===== src/rtl/nibble_serial_adder.sv =====
// nibble_serial_adder
//   Multi-cycle WIDTH-bit unsigned adder built around a single 4-bit add
//   slice. A start pulse latches the operands. The slice then processes one
//   nibble per clock, least significant nibble first. The slice carry-out is
//   carried into the next nibble through a register, so no wide
//   combinational adder is needed.
//
// Parameters
//   WIDTH  operand/result width (multiple of 4, >= 8)
//
// Ports
//   clock  in   rising-edge clock
//   reset  in   synchronous active-high reset
//   start  in   request, honoured only while busy=0
//   a, b   in   operands, sampled on the accepted start edge
//   cin    in   carry into nibble 0, sampled on the accepted start edge
//   busy   out  high while a computation is in progress
//   done   out  one-cycle pulse when s/cout present a new result
//   s      out  registered sum, (a + b + cin) mod 2^WIDTH
//   cout   out  registered carry out of the top nibble
module nibble_serial_adder #(
    parameter int WIDTH = 16
) (
    input  logic             clock,
    input  logic             reset,
    input  logic             start,
    input  logic [WIDTH-1:0] a,
    input  logic [WIDTH-1:0] b,
    input  logic             cin,
    output logic             busy,
    output logic             done,
    output logic [WIDTH-1:0] s,
    output logic             cout
);

    localparam int NIBBLES = WIDTH / 4;
    localparam int IDX_W   = $clog2(NIBBLES);

    typedef enum logic {
        IDLE = 1'b0,
        RUN  = 1'b1
    } state_t;

    state_t           state_q, state_d;
    logic [IDX_W-1:0] idx_q, idx_d;
    logic             carry_q, carry_d;
    logic [WIDTH-1:0] a_q, a_d;
    logic [WIDTH-1:0] b_q, b_d;
    logic [WIDTH-1:0] partial_q, partial_d;
    logic [WIDTH-1:0] s_q, s_d;
    logic             cout_q, cout_d;
    logic             done_q, done_d;

    logic [4:0]       slice_sum;
    logic             last_nibble;

    // The single 4-bit slice: {c4, sum4} = A[3:0] + B[3:0] + carry.
    assign slice_sum   = {1'b0, a_q[3:0]} + {1'b0, b_q[3:0]} + {4'b0000, carry_q};
    assign last_nibble = (idx_q == IDX_W'(NIBBLES - 1));

    // ------------------------------------------------------------------
    // State register and datapath registers
    // ------------------------------------------------------------------
    always_ff @(posedge clock) begin
        if (reset) begin
            state_q   <= IDLE;
            idx_q     <= '0;
            carry_q   <= 1'b0;
            a_q       <= '0;
            b_q       <= '0;
            partial_q <= '0;
            s_q       <= '0;
            cout_q    <= 1'b0;
            done_q    <= 1'b0;
        end else begin
            state_q   <= state_d;
            idx_q     <= idx_d;
            carry_q   <= carry_d;
            a_q       <= a_d;
            b_q       <= b_d;
            partial_q <= partial_d;
            s_q       <= s_d;
            cout_q    <= cout_d;
            done_q    <= done_d;
        end
    end

    // ------------------------------------------------------------------
    // Next-state logic
    // ------------------------------------------------------------------
    always_comb begin
        state_d = state_q;
        case (state_q)
            IDLE: if (start)       state_d = RUN;
            RUN:  if (last_nibble) state_d = IDLE;
            default:               state_d = IDLE;
        endcase
    end

    // ------------------------------------------------------------------
    // Datapath next values
    // ------------------------------------------------------------------
    always_comb begin
        idx_d     = idx_q;
        carry_d   = carry_q;
        a_d       = a_q;
        b_d       = b_q;
        partial_d = partial_q;
        s_d       = s_q;
        cout_d    = cout_q;
        done_d    = 1'b0;

        case (state_q)
            IDLE: begin
                if (start) begin
                    a_d       = a;
                    b_d       = b;
                    carry_d   = cin;
                    idx_d     = '0;
                    partial_d = '0;
                end
            end
            RUN: begin
                // Operands shift down so the slice always sees bits [3:0];
                // sums enter at the top so after NIBBLES steps the partial
                // register holds the result in its natural bit order.
                a_d       = a_q >> 4;
                b_d       = b_q >> 4;
                partial_d = {slice_sum[3:0], partial_q[WIDTH-1:4]};
                carry_d   = slice_sum[4];
                idx_d     = idx_q + IDX_W'(1);
                if (last_nibble) begin
                    // Publish only the complete result so s never shows
                    // a partial sum.
                    s_d    = {slice_sum[3:0], partial_q[WIDTH-1:4]};
                    cout_d = slice_sum[4];
                    done_d = 1'b1;
                    idx_d  = '0;
                end
            end
            default: ;
        endcase
    end

    // ------------------------------------------------------------------
    // Outputs
    // ------------------------------------------------------------------
    always_comb begin
        busy = (state_q == RUN);
        done = done_q;
        s    = s_q;
        cout = cout_q;
    end

endmodule


===== config.mk =====
export PLATFORM = asap7
export DESIGN_NAME = nibble_serial_adder
export DESIGN_NICKNAME = d
export VERILOG_FILES = /design/src/rtl/nibble_serial_adder.sv
export SDC_FILE = /design/constraint.sdc
export NUM_CORES = 1
export LEC_CHECK = 0
export ABC_CLOCK_PERIOD_IN_PS = 205
export BUFFER_PORTS_ARGS = -buffer_cell BUFx2_ASAP7_75t_R
export CAP_MARGIN = 10
export CORE_UTILIZATION = 51
export CORNER = BC
export DETAILED_ROUTE_END_ITERATION = 10
export GPL_ROUTABILITY_DRIVEN = 0
export MAX_ROUTING_LAYER = M5
export PLACE_DENSITY = 0.83
export SETUP_SLACK_MARGIN = 15.0
export SYNTH_ARGS = -nofsm -noshare
export SYNTH_HDL_FRONTEND = slang
export SYNTH_SLANG_ARGS = --single-unit

===== constraint.sdc =====
# times in ps, capacitances in fF
create_clock -name clock -period 205 [get_ports clock]
set_clock_uncertainty 20 [all_clocks]
set_input_delay 10.25 -clock clock [delete_from_list [all_inputs] [get_ports clock]]
set_output_delay 10.25 -clock clock [all_outputs]
set_load 1 [all_outputs]

==> metrics.cfg, run 1 <==
[clock_tree]
clkTransAtPathRegs_ps=24
cts_root_buf=BUFx2
cts_tree=done
numCtsBuffers=9
h-tree-depth=3
clk_latency_ps=45
cts_buffer_depth=2
cts_sinks=66

[critical_path]
crit_type=flip-flop to flip-flop
cpMostUsedCell=FAx1
r2r_slack_ps=-12
cp-end-kind=flip-flop
ff2ff_path_depth=7
cp-startpoint=carry_q
cp_max_fo=2
critPathTopFamily=XOR/XNOR gates
slowest_delay_ps=44
cp.arrival_ps=229
worstReg2RegStart=carry_q
worst_setup_path_start_kind=flip-flop
cp.depth=7
crit_buf_inv=2
r2r_end=s[14]
required_ps=217
cp_cell_sequence=INVx2 > FAx1 > FAx1 > XOR2x2 > XNOR2x2 > BUFx3 > OAI22x1
cp_slowest_cell=DFFHQNx1
endpoint=s[14]

[die]
initial_core_util=0.5224
ios=55
die_y_um=11.10
core_area_um2=80.83
rows=33
die_w_um=11.10
die-area_um2=123.2

[sta]
fmax_mhz=4600
finalMaxSlewViolations=0
period_share=1.060
worst_pin_slew_ps=90.91
hold_viol=0
tns_ps=-25.37
grt_setup_unrepaired=true
setup_viol=4
worst_slack_ps=-12.38
relSlewSlack=0.7159
period_minus_slack_ps=217.4

[finish]
fill_cells=355
utilization=0.7276
stdcell_count=545
final_net_count=513
areaGrowthSynthToFinish_pct=39.29
diodes=0
seq_area_um2=19.25
multi_input_area_um2=19.71
drive_gt1_frac=0.5908

[pwr]
peakVddDrop_mv=4.916
power_leakage_uw=0.03389
power_density_nw_per_um2=17960

[yosys]
yosys.area.top_type=DFFHQNx1
synthTopCellsByCount=66 x DFFHQNx1, 35 x OA211x2, 34 x NAND2x1
synth-adder-area-share=0.02210
synthTopCellsByArea=DFFHQNx1 46%, AOI211x1 10%, OA211x2 9.7%
syn_avg_cell_area_um2=0.1497
seq_area_frac_synth=0.4558
syn-cell-area_um2=42.22
synth_comb_area_leader=compound AO/OA/AOI/OAI gates
async_flop_share=0
syn_inst=282
synth.net_count=320
synthDominantCellAreaShare=0.4558
yosysMostFrequentCell=DFFHQNx1
synth_compound_gate_area_share=0.2945
synth_cell_types=27
synth-simple-area-share=0.1343
yosys_warnings=1
synth-seq-cells=66
ys.flop_type=DFFHQNx1
yosys.area_share.xor_xnor=0.01519

[global_routing]
grt_use_total=0.1131
grt_max_degree=35
grt_pass1_wl_mm=1.394
grt_pass1_vias=3123
grt_overflow=0

[routing]
post-route-drc-count=0
via_per_inst=6.163
ant_nets=0
drt_pass1_iterations=4
drt-total-wl_um=918
wl_per_cell_um=1.684
drt_iter0_markers=115
vias=3359

[outcome]
status=complete, but fails checks
violations=negative setup slack

[place]
dpl.hpwl_um=489.8
dpl.cell_count=391
portBuffers=54

[min_path]
min_from=reset
hold_class=primary input to flip-flop

[flow_run]
drv_cap=0

cells by family (layout without fill, tap and decap cells):
kind of cell             after synthesis  after routing
XOR/XNOR                               4              4
AO/OA/AOI/OAI                         92             92
buffers and inverters                 50            247
adder cells (fa/ha/maj)                6              6
AND/OR/NAND/NOR                       64             64
flip-flops                            66             66
stage by stage:
step                cell area, um^2  power (uW)  setup WS [ps]  hold slack, ps
finish                        58.82        1056         -12.38           1.224
global route                  58.82        1082         -15.85           1.330
CTS                           55.94        1031         -11.56          -26.63
detailed placement            47.18       698.9         -11.45           12.75
global placement              47.18       697.1         -7.804           12.52
floorplan                     42.22       670.1         -8.409          0.9645
per-layer routing:
| layer | wire [um] | track usage |
|---|---|---|
| M2 | 314 | 0.1743 |
| M4 | 71 | 0.03351 |
| M3 | 503 | 0.1875 |
| M7 | 0 | - |
| M6 | 0 | - |
| M5 | 28 | 0.02491 |
power by group:
group          total [uW]  switching, uW  internal, uW
sequential            532           20.8           511
clock                 304            170           135
combinational         220           95.4           125
state kept, by name, summed over array words and instances, names as in the netlist:
register / flops
a_q: 16
b_q: 16
busy: 1
carry_q: 1
cout: 1
done: 1
idx_q: 2
partial_q: 12
s: 16
placed cells by master (no fill, tap or decap), types with 9 or more instances in the layout:
master,count
AOI211x1,25
BUFx2,203
BUFx3,9
DFFHQNx1,66
INVx1,23
NAND2x1,34
NOR2x1,12
OA211x2,35
OA21x2,11
OAI22x1,16
OR3x1,12
worst min path at each step:
stage	endpoint	slack, ps	cells past startpoint
after detailed placement	a_q[15]	13	2
final	carry_q	1	5
after global placement	b_q[15]	13	2
after CTS	b_q[2]	-27	4
after floorplan	a_q[15]	1	1
after global routing	carry_q	1	5
what timing repair did:
item,in CTS,in global routing
gates resized for setup,1,5
hold buffers,101,38
setup endpoints to repair,7,14
setup buffers,0,0
pin swaps,4,3
endpoints found under the hold margin,58,47
tightest hold or removal path: stages:
cell,delay [ps]
BUFx2,10
BUFx2,11
BUFx2,14
BUFx3,22
AOI211x1,10
cell type report:
class                      count  share of cell area
timing repair buffer         205              0.2600
inverter                      27             0.02132
multi-input combinational    166              0.3352
tap                           66             0.03272
clock buffer                  14             0.02231
clock inverter                 1            0.001239
sequential                    66              0.3272
No activity file was read; power rests on OpenSTA's default activity.
==> run 2: changes to the inputs <==
--- a/config.mk
+++ b/config.mk
@@ -8,12 +8,11 @@
 export ABC_CLOCK_PERIOD_IN_PS = 205
 export BUFFER_PORTS_ARGS = -buffer_cell BUFx2_ASAP7_75t_R
 export CAP_MARGIN = 10
-export CORE_UTILIZATION = 51
+export CORE_UTILIZATION = 25
 export CORNER = BC
 export DETAILED_ROUTE_END_ITERATION = 10
 export GPL_ROUTABILITY_DRIVEN = 0
-export MAX_ROUTING_LAYER = M5
-export PLACE_DENSITY = 0.83
+export PLACE_DENSITY = 0.51
 export SETUP_SLACK_MARGIN = 15.0
 export SYNTH_ARGS = -nofsm -noshare
 export SYNTH_HDL_FRONTEND = slang
==> run 2 against run 1 <==
Compared with the run above:
- utilization shrank 36 points
- critical path depth is the same
- maximum frequency grew 0.67%
- worst hold slack gained 3.7 ps
- largest power group unchanged
- via count shrank 3.5%
- clock power grew 15%
- the flow still finishes with violations (negative setup slack)
- combinational power is essentially flat
==> metrics.cfg, run 2 (same netlist as run 1, synthesis figures left out) <==
[min_path]
hold_class=primary input to flip-flop

[pwr]
clkPwrFrac=0.316
combPwrFrac=0.202
seqPwrFrac=0.483
p_sw_frac=0.2544
peakVddDrop_mv=4.282
power_density_nw_per_um2=18280
power_leakage_uw=0.03477
p_sw_uw=281.4
p_int_uw=825.0

[global_routing]
grt_use_total=0.04798
grt_pass1_vias=3049
grt_overflow=0
grt_max_degree=30
grt_pass1_wl_mm=1.404

[routing]
wl_per_cell_um=1.478
drt-total-wl_um=859
drt_pass1_iterations=3
dr_wl_m3_um=405
drt_iter0_markers=68
via_per_inst=5.577
vias=3240
route.m4.wl_um=57
top_layer=M5
ant_nets=0
post-route-drc-count=0
m2_length_um=370

[sta]
setup_viol=6
tns_ps=-50.81
relSlewSlack=0.7081
finalMaxSlewViolations=0
worst_pin_slew_ps=93.40
fmax_mhz=4631
period_minus_slack_ps=215.9
hold_viol=0
worst_slack_ps=-10.93
grt_setup_unrepaired=true
period_share=1.053
whs_ps=4.890

[clock_tree]
numCtsBuffers=9
h-tree-depth=3
cts_buffer_depth=2
clkTransAtPathRegs_ps=15
cts_sinks=66
clk_latency_ps=46
cts_tree=done
cts_root_buf=BUFx4

[critical_path]
cp_slowest_cell=DFFHQNx1
critPathTopFamily=XOR/XNOR gates
cp-end-kind=flip-flop
worst_setup_path_start_kind=flip-flop
cpMostUsedCell=FAx1
cp_cell_sequence=INVx2 > FAx1 > FAx1 > XOR2x2 > XNOR2x2 > BUFx3 > OAI22x1
slowest_delay_ps=42
crit_buf_inv=2
cp_max_fo=2
cp.arrival_ps=228
required_ps=217
crit_type=flip-flop to flip-flop

[outcome]
violations=negative setup slack
status=complete, but fails checks

[die]
initial_core_util=0.2567
core_area_um2=164.5
die_w_um=15.00
die_y_um=15.00
die-area_um2=224.9
ios=55
rows=47

[finish]
final_net_count=521
multi_input_area_um2=19.68
diodes=0
fill_cells=783
seq_area_um2=19.25
final_common_cell=BUFx2
drive_gt1_frac=0.5975
areaGrowthSynthToFinish_pct=43.37
mostFrequentLayoutCells=196 x BUFx2, 66 x DFFHQNx1, 35 x OA211x2

[flow_run]
drv_cap=0

[place]
portBuffers=54
place_ws_ps=-10.84
dpl.hpwl_um=576.4

## run 2: cell count changes in the layout (fill, tap and decap cells not counted)
cell   delta
BUFx3     +6
OR2x4     -1
BUFx2     -7
OR2x2     +1
BUFx4     +9
## run 2: final timing paths
| check | cells past startpoint | slack (ps) | startpoint | to |
|---|---|---|---|---|
| hold / removal | 5 | 5 | reset | done |
| setup reg to reg | 7 | -11 | a_q[0] | s[14] |
| hold reg to reg | 1 | 15 | partial_q[7] | s[3] |
| setup / recovery | 7 | -11 | a_q[0] | s[14] |
## run 2: timing repair
item	4_1_cts	5_1_grt
setup endpoints to repair	8	8
pin swaps	5	3
hold buffers	104	37
hold endpoints to repair	56	45
setup buffers	2	1
gates resized for setup	3	2
## run 2: tightest hold or removal path: cells and delay by family
kind	cells	cell delay, ps
simple gates	1	29
buf+inv	4	43
## run 2: layout make-up
type                            instances  area share
Clock buffer                           14     0.02601
Clock inverter                          1    0.001204
Inverter                               27     0.02071
Multi-Input combinational cell        166      0.3251
Sequential cell                        66      0.3179
Tap cell                               94     0.04528
Timing Repair Buffer                  213      0.2637
## run 2: power groups by stage
stage	sequential [uW]	combinational, uW	clock, uW
final	534	223	349
after global routing	535	234	372
after CTS	534	204	356
after detailed placement	550	152	0
after global placement	550	152	0
after floorplan	548	122	0
## run 2: per-layer routing
metal | track usage | vias up
M7 | 0 | -
M6 | 0 | 0
M5 | 0.01454 | 0
M4 | 0.02237 | 25
M3 | 0.08954 | 104
M2 | 0.1084 | 1729
M1 | - | 1382
## run 2: metrics by stage
stage / cell area [um^2] / power, uW / std cells / utilization
detailed placement: 48.26 / 702.4 / 422 / 0.2934
floorplan: 42.22 / 670.1 / 282 / -
global route: 60.54 / 1141 / 581 / 0.3681
CTS: 57.72 / 1095 / 543 / 0.3510
global placement: 48.26 / 701.8 / 422 / 0.2934
finish: 60.54 / 1107 / 581 / 0.3681
==> run 3: changes to the inputs <==
--- a/config.mk
+++ b/config.mk
@@ -12,6 +12,7 @@
 export CORNER = BC
 export DETAILED_ROUTE_END_ITERATION = 10
 export GPL_ROUTABILITY_DRIVEN = 0
+export MAX_ROUTING_LAYER = M5
 export PLACE_DENSITY = 0.51
 export SETUP_SLACK_MARGIN = 15.0
 export SYNTH_ARGS = -nofsm -noshare
==> run 3 against run 2 <==
Compared with the run above:
- routed wire length shrank 0.23%
- cell area shrank 0.43%
- critical path type unchanged
- count of clock-buffer cells in the layout grew 2
- clock power grew 11%
- the flow still finishes with violations (negative setup slack)
- first-iteration DRC count grew 26%
- combinational power shrank 4%
- global-route usage grew 1.5 points
- worst setup slack lost 0.52 ps
==> metrics.cfg, run 3 (same netlist as run 1, synthesis figures left out) <==
[outcome]
status=complete, but fails checks
violations=negative setup slack

[critical_path]
cp-end-kind=flip-flop
crit_type=flip-flop to flip-flop
cp.arrival_ps=240
required_ps=229
crit_buf_inv=3
cp_max_fo=2
critPathTopFamily=adder cells
cp_slowest_cell=DFFHQNx1
slowest_delay_ps=41
cp_cell_sequence=INVx1 > FAx1 > BUFx3 > BUFx3 > MAJx2 > MAJx2 > XNOR2x2 > OA211x2
worst_setup_path_start_kind=flip-flop
worstReg2RegStart=a_q[0]
cp-startpoint=a_q[0]

[sta]
setup_viol=4
grt_setup_unrepaired=true
finalMaxSlewViolations=0
fmax_mhz=4620
tns_ps=-33.12
period_share=1.056
relSlewSlack=0.6987
hold_viol=0
worst_slack_ps=-11.46
worst_pin_slew_ps=96.42
period_minus_slack_ps=216.5

[pwr]
power_density_nw_per_um2=18870
peakVddDrop_mv=4.146
power_leakage_uw=0.03476

[clock_tree]
cts_buffer_depth=2
clk_latency_ps=46
cts_root_buf=BUFx4
clkTransAtPathRegs_ps=16
h-tree-depth=3
numCtsBuffers=9
cts_tree=done
cts_sinks=66

[finish]
mostFrequentLayoutCells=192 x BUFx2, 65 x DFFHQNx1, 35 x OA211x2
fill_cells=821
stdcell_count=574
diodes=0
design_area_um2=60.27
final_net_count=513
drive_gt1_frac=0.5938
areaGrowthSynthToFinish_pct=42.75
final_common_cell=BUFx2

[place]
dpl.cell_count=421
portBuffers=54
dpl.hpwl_um=574.4
placed_area_um2=48.23
place_ws_ps=-12.20

[global_routing]
grt_pass1_vias=3112
grt_use_total=0.06312
grt_max_degree=30
grt_pass1_wl_mm=1.426
grt_overflow=0

[routing]
via_per_inst=5.596
ant_nets=0
wl_per_cell_um=1.493
drt_pass1_iterations=3
m2_length_um=377
dr_wl_m3_um=406
drt-total-wl_um=857
top_layer=M5
drt_iter0_markers=86
post-route-drc-count=0
vias=3212
route.m4.wl_um=46

[die]
die_w_um=15.00
initial_core_util=0.2567
die_y_um=15.00
core_area_um2=164.5
rows=47
die-area_um2=224.9
ios=55

[flow_run]
drv_cap=0

[min_path]
hold_class=primary input to flip-flop
min_from=start

## run 3: changes by cell type in the layout (fill, tap and decap cells not counted), sizes merged
cell	before	now
BUF	227	221
INV	28	27
## run 3: worst min-delay path, stage by stage
cell    delay, ps
BUFx2          10
BUFx2          23
OR3x1          17
OA21x2         12
NOR2x1          6
## run 3: final timing paths
kind	cells after the start	slack [ps]	end
min reg2reg	1	14	s[2]
max	8	-11	partial_q[15]
min	5	2	partial_q[7]
max reg2reg	8	-11	partial_q[15]
## run 3: routing by layer
layer | vias up | GRT usage
M4 | 25 | 0.02114
M6 | 0 | -
M3 | 98 | 0.09048
M7 | - | -
M1 | 1367 | -
M2 | 1722 | 0.1110
M5 | 0 | 0.01491
## run 3: area by class of cell
cell class / instances / area (um^2) / share of cell area
multi-input combinational: 166 / 19.71 / 0.3270
inverter: 27 / 1.254 / 0.02080
clock buffer: 16 / 1.881 / 0.03120
timing repair buffer: 205 / 15.43 / 0.2559
tap: 94 / 2.741 / 0.04548
sequential: 66 / 19.26 / 0.3195
## run 3: power breakdown
| part | switching (uW) | internal [uW] |
|---|---|---|
| Combinational | 90.9 | 124 |
| Clock | 171 | 217 |
| Sequential | 20.3 | 514 |
| Total | 282 | 855 |
## run 3: what timing repair did
item / CTS / global route
resized for setup: 2 / 6
pin swaps: 6 / 5
setup endpoints to repair: 8 / 11
endpoints found under the hold margin: 55 / 48
setup buffers: 1 / 0
hold buffers: 102 / 34
## run 3: stage by stage
stage / utilization / power, uW / hold WS, ps
after global routing: 0.3665 / 1170 / 1.248
after floorplan: - / 670.1 / 0.9645
final: 0.3665 / 1137 / 1.722
after global placement: 0.2933 / 701.7 / 12.44
after CTS: 0.3507 / 1126 / -27.22
after detailed placement: 0.2933 / 702.3 / 12.49
